**config.mk**
```make
export PLATFORM = asap7
export DESIGN_NAME = sobel_edge_detector
export DESIGN_NICKNAME = d
export VERILOG_FILES = /design/src/rtl/image_pkg.sv /design/src/rtl/sobel_magnitude.sv /design/src/rtl/sobel_edge_detector.sv
export SDC_FILE = /design/constraint.sdc
export NUM_CORES = 1
export LEC_CHECK = 0
export BUFFER_PORTS_ARGS = -buffer_cell BUFx2_ASAP7_75t_R
export CORE_MARGIN = 1.5
export CORE_UTILIZATION = 50
export CORNER = WC
export DETAILED_ROUTE_END_ITERATION = 7
export PLACE_DENSITY_LB_ADDON = 0.08
export SLEW_MARGIN = 10
export SYNTH_ARGS = -nofsm -noshare
export SYNTH_HDL_FRONTEND = slang
export SYNTH_SLANG_ARGS = --single-unit
```
**constraint.sdc**
```tcl
# times in ps, capacitances in fF
create_clock -name clk -period 1900 [get_ports clk]
set_input_delay 285 -clock clk [delete_from_list [all_inputs] [get_ports clk]]
set_output_delay 285 -clock clk [all_outputs]
set_load 0.5 [all_outputs]
```
**src/rtl/image_pkg.sv**
```systemverilog
// image_pkg: frame-memory word/address layout shared by the blur, Sobel and downstream stages.
package image_pkg;
  localparam int ADDR_W = 19;
  localparam int DATA_W = 36;
  localparam int Y_MSB = 29;
  localparam int Y_LSB = 20;
  localparam int ROW_W = 9;
  localparam int COL_W = 10;
  localparam int PIX_W = 10;
  localparam int MAG_W = 13;
  localparam logic [PIX_W-1:0] CHROMA_NEUTRAL = 10'd512;
  typedef enum logic {IDLE, RUN} run_state_e;
  function automatic logic [ADDR_W-1:0] pack_addr(input logic [ROW_W-1:0] row, input logic [COL_W-1:0] col);
    return {row, col};
  endfunction
  function automatic logic [DATA_W-1:0] pack_gray(input logic [PIX_W-1:0] y);
    return {6'b0, y, CHROMA_NEUTRAL, CHROMA_NEUTRAL};
  endfunction
endpackage

```
**src/rtl/sobel_magnitude.sv**
```systemverilog
// sobel_magnitude: combinational 3x3 Sobel |Gx|+|Gy| and its 10-bit luma mapping.
// SOBEL_THRESHOLD_EN selects a binary edge map at THRESHOLD instead of the scaled magnitude.
module sobel_magnitude
  import image_pkg::*;
#(
  parameter int THRESHOLD = 300
) (
  input  logic [PIX_W-1:0] t0,
  input  logic [PIX_W-1:0] t1,
  input  logic [PIX_W-1:0] t2,
  input  logic [PIX_W-1:0] m0,
  input  logic [PIX_W-1:0] m1,
  input  logic [PIX_W-1:0] m2,
  input  logic [PIX_W-1:0] b0,
  input  logic [PIX_W-1:0] b1,
  input  logic [PIX_W-1:0] b2,
  output logic [MAG_W-1:0] mag,
  output logic [PIX_W-1:0] edge_y
);
  logic [11:0] right, left, bottom, top;
  logic signed [MAG_W-1:0] gx, gy;
  logic [MAG_W-1:0] ax, ay;
  always_comb begin
    right  = 12'(t2) + 12'({m2, 1'b0}) + 12'(b2);
    left   = 12'(t0) + 12'({m0, 1'b0}) + 12'(b0);
    bottom = 12'(b0) + 12'({b1, 1'b0}) + 12'(b2);
    top    = 12'(t0) + 12'({t1, 1'b0}) + 12'(t2);
    gx = $signed({1'b0, right}) - $signed({1'b0, left});
    gy = $signed({1'b0, bottom}) - $signed({1'b0, top});
    ax = gx[MAG_W-1] ? $unsigned(-gx) : $unsigned(gx);
    ay = gy[MAG_W-1] ? $unsigned(-gy) : $unsigned(gy);
    mag = ax + ay;
`ifdef SOBEL_THRESHOLD_EN
    edge_y = (mag >= MAG_W'(THRESHOLD)) ? 10'd1023 : 10'd0;
`else
    edge_y = mag[MAG_W-1] ? 10'd1023 : mag[11:2];
`endif
  end
`ifndef SOBEL_THRESHOLD_EN
  logic unused_threshold;
  assign unused_threshold = (THRESHOLD != 0);
`endif
endmodule

```
**src/rtl/sobel_edge_detector.sv**
```systemverilog
// sobel_edge_detector: streams a blurred frame through a 3x3 Sobel window, writes edge luma back.
// Optional binarisation with SOBEL_THRESHOLD_EN.
module sobel_edge_detector
  import image_pkg::*;
#(
  parameter int WIDTH = 640,
  parameter int HEIGHT = 480,
  parameter int THRESHOLD = 300
) (
  input  logic              clk,
  input  logic              reset,
  input  logic              start,
  output logic              done,
  output logic [ADDR_W-1:0] read_addr,
  input  logic [DATA_W-1:0] read_data,
  output logic [ADDR_W-1:0] write_addr,
  output logic [DATA_W-1:0] write_data,
  output logic              write_en
);
  localparam logic [COL_W-1:0] LAST_CX = COL_W'(WIDTH);
  localparam logic [ROW_W-1:0] LAST_Y = ROW_W'(HEIGHT - 1);
  run_state_e state, next_state;
  logic [2:0] phase;
  logic [COL_W-1:0] cx;
  logic [ROW_W-1:0] y, read_row;
  logic [2:0][PIX_W-1:0] win_t, win_m, win_b;
  logic [PIX_W-1:0] new_t, new_m, new_b, sample, edge_y;
  logic [MAG_W-1:0] unused_mag;
  logic last_slot, pad_col, border, unused_rd;
  assign sample = read_data[Y_MSB:Y_LSB];
  assign unused_rd = ^{read_data[DATA_W-1:Y_MSB+1], read_data[Y_LSB-1:0]};
  assign pad_col = (cx == LAST_CX);
  assign last_slot = (phase == 3'd7) && pad_col && (y == LAST_Y);
  // The written pixel sits at x = cx-1, so the x borders are cx==1 and cx==WIDTH.
  assign border = (cx == 10'd1) || pad_col || (y == '0) || (y == LAST_Y);
  sobel_magnitude #(.THRESHOLD(THRESHOLD)) u_mag (
    .t0(win_t[0]), .t1(win_t[1]), .t2(win_t[2]),
    .m0(win_m[0]), .m1(win_m[1]), .m2(win_m[2]),
    .b0(win_b[0]), .b1(win_b[1]), .b2(win_b[2]),
    .mag(unused_mag),
    .edge_y(edge_y)
  );
  always_ff @(posedge clk or posedge reset) begin
    if (reset) state <= IDLE;
    else state <= next_state;
  end
  always_comb begin
    next_state = state;
    if (start) next_state = RUN;
    else if (state == RUN && last_slot) next_state = IDLE;
  end
  always_comb begin
    read_row = (phase == 3'd0) ? y - 9'd1 : (phase == 3'd1) ? y : y + 9'd1;
    read_addr = (state == RUN && phase <= 3'd2) ? pack_addr(read_row, cx) : '0;
  end
  always_ff @(posedge clk or posedge reset) begin
    if (reset) begin
      phase <= '0;
      cx <= '0;
      y <= '0;
      win_t <= '0;
      win_m <= '0;
      win_b <= '0;
      new_t <= '0;
      new_m <= '0;
      new_b <= '0;
      done <= 1'b0;
      write_en <= 1'b0;
      write_addr <= '0;
      write_data <= '0;
    end else begin
      done <= (state == RUN) && (next_state == IDLE);
      write_en <= 1'b0;
      if (start) begin
        phase <= '0;
        cx <= '0;
        y <= '0;
        win_t <= '0;
        win_m <= '0;
        win_b <= '0;
      end else if (state == RUN) begin
        phase <= phase + 3'd1;
        if (phase == 3'd7) begin
          cx <= pad_col ? '0 : cx + 10'd1;
          if (pad_col) y <= y + 9'd1;
        end
        // Out-of-frame rows and the padding column read as black.
        if (phase == 3'd2) new_t <= (y == '0 || pad_col) ? '0 : sample;
        if (phase == 3'd3) new_m <= pad_col ? '0 : sample;
        if (phase == 3'd4) new_b <= (y == LAST_Y || pad_col) ? '0 : sample;
        if (phase == 3'd5) begin
          win_t <= {new_t, win_t[2], (cx == '0) ? PIX_W'(0) : win_t[1]};
          win_m <= {new_m, win_m[2], (cx == '0) ? PIX_W'(0) : win_m[1]};
          win_b <= {new_b, win_b[2], (cx == '0) ? PIX_W'(0) : win_b[1]};
        end
        if (phase == 3'd6 && cx != '0) begin
          write_en <= 1'b1;
          write_addr <= pack_addr(y, cx - 10'd1);
          write_data <= pack_gray(border ? PIX_W'(0) : edge_y);
        end
      end
    end
  end
endmodule

```
==> flow_summary.ini, run 1 <==
[status]
outcome = finished clean

[timing]
min_period_ps = 1389
worst_pin_slew_ps = 274
slew_violations = 0
rsz0062_at_grt = false
clock_skew_ps = 10.3
slew-limit-headroom_pct = 14.5
finalSetupViolCount = 0
fin_setup_tns_ps = 0
fin_crit_sh_pct = 73.1
hold_violations = 0
fmax_ghz = 0.720

[routing]
firstDrtPassIters = 6
postRouteAntennaNets = 0
vias = 11857
wl_m4_um = 275
detail_route.vias_per_cell = 7.22
drtIter0Drc = 361
drc_errors = 0
wl_m2_um = 1470
drt_wl_total_um = 3530
wl_per_cell_um = 2.15
wl_m3_um = 1720

[critical_path]
end_kind = register
rr_worst_depth = 17
crit_path_max_fanout = 8
r2r_start = win_m[21]$_DFFE_PP0P_
worst_ep_required_time_ps = 2018
crit_arrival_ps = 1507
cp-start-kind = register
reg2reg_to = write_data[21]$_DFFE_PP0P_
crit_type = register to register
timing.reg2reg.setup_slack_ps = 511

[synth]
seq_area_frac_synth_pct = 35.3
yosysTopAreaCellShare_pct = 35.3
avgSynthCellArea_um2 = 0.139
synth_comb_area_leader = compound AO/OA/AOI/OAI gates
yosysUniqueCellTypes = 53
yosysTopAreaCell = DFFASRHQNx1
synth_area_leaders = DFFASRHQNx1 (35%), FAx1 (8.4%), BUFx2 (5.7%)
synth_xor_area_share_pct = 8.50
async_flop_share_pct = 100
netlist_area_um2 = 188
syn_inst = 1351
synth-compound-area-share_pct = 18.7
synth_flop_cell = DFFASRHQNx1
synthAdderAreaFrac_pct = 9.69
synth-simple-area-share_pct = 16.9
yosys_warnings = 1
synth-seq-cells = 175

[cts]
path_clk_slew_ps = 28
clock-sinks = 175
ctsHtreeMaxLevel = 4
ctsResizeCount = 0
clock_path_buffers = 2
ctsHoldBuffers = 0
cts_setup_buffers = 0
root_buffer = BUFx4
clk_latency_ps = 131
cts_buffers = 17
cts_tree = done

[finish]
stdcell_area_um2 = 201
final_common_cell = INVx1
fin_cells = 1643
most-common-layout-cells = INVx1 (206), DFFASRHQNx1 (175), TIEHIx1 (175)
syn2layout_area_growth_pct = 6.82
antennaDiodeCount = 0
drive_above_1_share_pct = 27.9
nFillCells = 2019
nets = 1604

[global_routing]
grt_max_degree = 71
grt_pass1_wl_um = 5670
grt-ovfl-total = 0
grtUsageTotal_pct = 8.65
grt_pass1_vias = 10749

[floorplan]
die_x_um = 22.4
dieArea_um2 = 501
core_area_um2 = 371
initial_core_util_pct = 50.7
rows = 71
ios = 115
die_h_um = 22.4

[place]
placed_cell_area_um2 = 195
port_buffers = 64
place.gp.congestion = 0.553
dp_hpwl_um = 2650
place_inst = 1611

[pwr]
peakVddDrop_mv = 0.976
fin_total_pwr_uw = 354
leakage_nw = 2150
p_per_area_nw_per_um2 = 1770

[flow_run]
maxCapViolCount = 0

[hold_path]
min-delay-start = win_m[18]$_DFFE_PP0P_
holdCritPathClass = register to register
min_path_cells = 1
hold_end = win_m[8]$_DFFE_PP0P_
## metrics by stage
stage | utilization, % | worst slack (ps) | hold slack [ps]
CTS | 54.2 | 506 | 77.6
floorplan | - | 616 | 77.7
detailed placement | 52.6 | 512 | 81.6
global placement | 52.6 | 521 | 81.3
finish | 54.2 | 511 | 78.3
global route | 54.2 | 454 | 79.6
## Yosys cell counts (5+ instances only)
cell type and number:
AND2x2 38, AND3x1 41, AND4x1 12, AND5x1 5, AO21x1 49, AO221x1 6
AO221x2 8, AO22x1 23, AOI21x1 12, BUFx2 147, DFFASRHQNx1 175, FAx1 77
INVx1 208, MAJx2 19, NAND2x1 101, NAND3x1 7, NOR2x1 42, NOR3x1 9
OA211x2 69, OA21x2 29, OA22x2 8, OA31x2 5, OAI21x1 18, OAI22x1 35
OR2x2 20, OR3x1 37, OR4x1 7, OR5x1 5, XNOR2x1 6, XNOR2x2 51
XOR2x2 42
## critical path, cell delays in order (launching register included)
cell         delay [ps]
DFFASRHQNx1         128
FAx1                101
INVx1                30
FAx1                120
FAx1                198
FAx1                161
INVx1                41
NAND2x1              22
OR3x1                60
OR3x1                62
OR5x1                86
OA31x2               47
OA221x2              64
XNOR2x1              36
OR3x1                49
OA211x2              58
AO21x2               54
AO221x2              59
## worst max-delay path by stage
stage / endpoint / from / slack, ps / cells past startpoint
after floorplan: write_data[20]$_DFFE_PP0P_ / win_b[20]$_DFFE_PP0P_ / 616 / 19
after global placement: write_data[27]$_DFFE_PP0P_ / win_b[20]$_DFFE_PP0P_ / 521 / 19
after detailed placement: write_data[20]$_DFFE_PP0P_ / win_b[22]$_DFFE_PP0P_ / 512 / 17
after CTS: write_data[21]$_DFFE_PP0P_ / win_b[22]$_DFFE_PP0P_ / 506 / 17
after global routing: write_data[21]$_DFFE_PP0P_ / win_b[22]$_DFFE_PP0P_ / 454 / 17
final: write_data[21]$_DFFE_PP0P_ / win_m[21]$_DFFE_PP0P_ / 511 / 17
## routing by layer
layer,global-route usage [%],vias to the layer above,share of wire (%)
M2,22.0,6926,42
M1,-,4289,-
M4,1.84,70,7.8
M7,0,-,0
M6,0,0,0
M3,16.7,572,49
M5,1.89,0,1.9
## cell type report
| cell class | instances | area [µm²] | share of cell area (%) |
|---|---|---|---|
| multi-input cells | 812 | 101 | 50.3 |
| flip-flops and latches | 175 | 66.3 | 33.0 |
| inverters | 208 | 9.16 | 4.56 |
| tie cells | 199 | 8.70 | 4.34 |
| repair buffers | 75 | 5.73 | 2.85 |
| well taps | 142 | 4.14 | 2.06 |
| clock buffers | 17 | 3.37 | 1.68 |
| clock inverters | 15 | 2.41 | 1.20 |
## where the power goes
| part | switching, mW | leakage, nW | internal, mW |
|---|---|---|---|
| Combinational | 0.108 | 1720 | 0.115 |
| Clock | 0.0364 | 96.3 | 0.0332 |
| Sequential | 0.00227 | 333 | 0.0573 |
| Total | 0.147 | 2150 | 0.205 |
## flip-flops by register name, summed over array words and instances (netlist names)
| register | cells |
|---|---|
| cx | 10 |
| done | 1 |
| new_b | 10 |
| new_m | 10 |
| new_t | 10 |
| phase | 3 |
| state | 1 |
| win_b | 30 |
| win_m | 30 |
| win_t | 30 |
| write_addr | 19 |
| write_data | 11 |
| write_en | 1 |
| y | 9 |
## kinds of logic (layout without fill, tap and decap cells)
| kind of cell | after synthesis | count (layout) |
|---|---|---|
| adder cells (fa/ha/maj) | 96 | 96 |
| XOR/XNOR | 99 | 99 |
| AO/OA/AOI/OAI | 282 | 282 |
| other | 2 | 199 |
| buffers and inverters | 362 | 315 |
| AND/OR/NAND/NOR | 335 | 335 |
| flip-flops | 175 | 175 |
No activity file was read; power rests on OpenSTA's default activity.
==> run 2, diff against run 1 <==
Clock period 1900 ps to 1205 ps, I/O delays scaled along.
==> flow_summary.ini, run 2 (same netlist as run 1, synthesis figures left out) <==
[status]
outcome = finished clean

[finish]
nFillCells = 2106
stdcell_area_um2 = 212
drive_above_1_share_pct = 34.6
syn2layout_area_growth_pct = 13.0
antennaDiodeCount = 0
fin_cells = 1786
most-common-layout-cells = INVx1 (202), BUFx2 (185), DFFASRHQNx1 (175), TIEHIx1 (175), NAND2x1 (101)
top_regs = win_b (30), win_m (30), win_t (30)
final_common_cell = INVx1
nets = 1747

[routing]
drc_errors = 0
wl_per_cell_um = 2.04
detail_route.vias_per_cell = 6.93
drtIter0Drc = 300
firstDrtPassIters = 4
wl_m4_um = 299
vias = 12373
drt_wl_total_um = 3640
wl_m3_um = 1820
postRouteAntennaNets = 0
wl_m2_um = 1450

[cts]
clock_path_buffers = 2
path_clk_slew_ps = 28
ctsHtreeMaxLevel = 4
clk_latency_ps = 135
ctsHoldBuffers = 0
cts_buffers = 17
cts_tree = done
root_buffer = BUFx4
clock-sinks = 175

[global_routing]
grt_pass1_wl_um = 5890
grtUsageTotal_pct = 8.92
grt_pass1_vias = 11503
grt-ovfl-total = 0
grt_max_degree = 71

[timing]
clock_skew_ps = 12.2
fin_ws_ps = 23.8
rsz0062_at_grt = true
finalSetupViolCount = 0
slew_violations = 0
min_period_ps = 1181
worst_pin_slew_ps = 243
slew-limit-headroom_pct = 24.2
fmax_ghz = 0.847
fin_crit_sh_pct = 98.0
fin_setup_tns_ps = 0
hold_violations = 0

[critical_path]
r2r_start = win_t[22]$_DFFE_PP0P_
crit_arrival_ps = 1304
worst_ep_required_time_ps = 1328
crit_type = register to register
crit_path_max_fanout = 8
cp-startpoint = win_t[22]$_DFFE_PP0P_
end_kind = register
cp-start-kind = register

[pwr]
p_per_area_nw_per_um2 = 2910
leakage_nw = 2390
peakVddDrop_mv = 2.74

[place]
place.gp.congestion = 0.555
dp_hpwl_um = 2770
placed_cell_area_um2 = 203
port_buffers = 64
place_inst = 1722
place_ws_ps = -60.5

[floorplan]
initial_core_util_pct = 50.7
die_x_um = 22.4
rows = 71
die_h_um = 22.4
ios = 115
dieArea_um2 = 501
core_area_um2 = 371

[flow_run]
maxCapViolCount = 0

[hold_path]
holdCritPathClass = register to register
min-delay-start = win_m[11]$_DFFE_PP0P_
[run 2: changes by cell type in the layout (fill, tap and decap cells not counted), moves of 3 or more]
cell,delta
CKINVDCx6p67,+3
BUFx2,+116
INVx6,-3
INVx2,+4
INVx8,+3
INVx1,-4
BUFx3,+27
[run 2: through the flow]
step / util, % / power [mW] / hold WS, ps
final: 57.3 / 0.618 / 74.4
after global routing: 57.3 / 0.644 / 64.5
after CTS: 56.7 / 0.614 / 69.1
after detailed placement: 54.8 / 0.499 / 81.2
after global placement: 54.8 / 0.497 / 80.9
after floorplan: - / 0.421 / 77.7
[run 2: report_power, final]
group	internal (mW)	leakage, nW	total (mW)	switching (mW)
logic	0.225	1950	0.411	0.184
registers	0.0903	333	0.0938	0.00321
clock network	0.0535	101	0.113	0.0598
[run 2: worst paths after layout]
| kind | end | slack, ps | cells after the start |
|---|---|---|---|
| worst min register to register | win_m[1]$_DFFE_PP0P_ | 74 | 1 |
| max in group asynchronous | write_addr[10]$_DFFE_PP0P_ | 897 | 3 |
| min in group asynchronous | write_data[19]$_DFFE_PP0P_ | 80 | 2 |
| worst max register to register | write_data[27]$_DFFE_PP0P_ | 24 | 19 |
| worst min-delay path | win_m[1]$_DFFE_PP0P_ | 74 | 1 |
| worst max-delay path | write_data[27]$_DFFE_PP0P_ | 24 | 19 |
[run 2: timing repair]
item                                   in CTS  in global routing
gates resized for setup                     0                 17
gates cloned                                0                  0
setup buffers                              11                 21
setup endpoints to repair                  10                 10
pin swaps                                  11                 41
endpoints found under the hold margin       0                  0
[run 2: metal layers]
layer	part of all wire [%]	track usage (%)	vias to the layer above
M7	0	0	-
M3	50	17.9	579
M4	8.2	2.23	77
M2	40	21.8	7146
M6	0	0	0
M1	-	-	4571
M5	1.8	1.64	0
[run 2: cell type report]
class	instances	area [µm²]	area share, %
clock buffer	17	3.37	1.59
clock inverter	15	2.83	1.33
inverter	208	9.21	4.34
multi-input combinational	812	101	47.6
sequential	175	66.3	31.2
tap	142	4.14	1.95
tie	199	8.70	4.10
timing repair buffer	218	16.6	7.82
[run 2: critical path, cell delays in order, from the launching register on]
cell and delay [ps]:
DFFASRHQNx1 95, BUFx3 37, FAx1 72, INVx1 30, FAx1 108, FAx1 99
BUFx3 43, FAx1 82, INVx1 35, NAND2x1 22, OR3x1 49, OR3x1 59
OR5x1 74, OA31x2 47, OA221x2 65, XNOR2x1 36, OR3x1 47, OA211x2 58
AO21x2 54, AO221x2 59
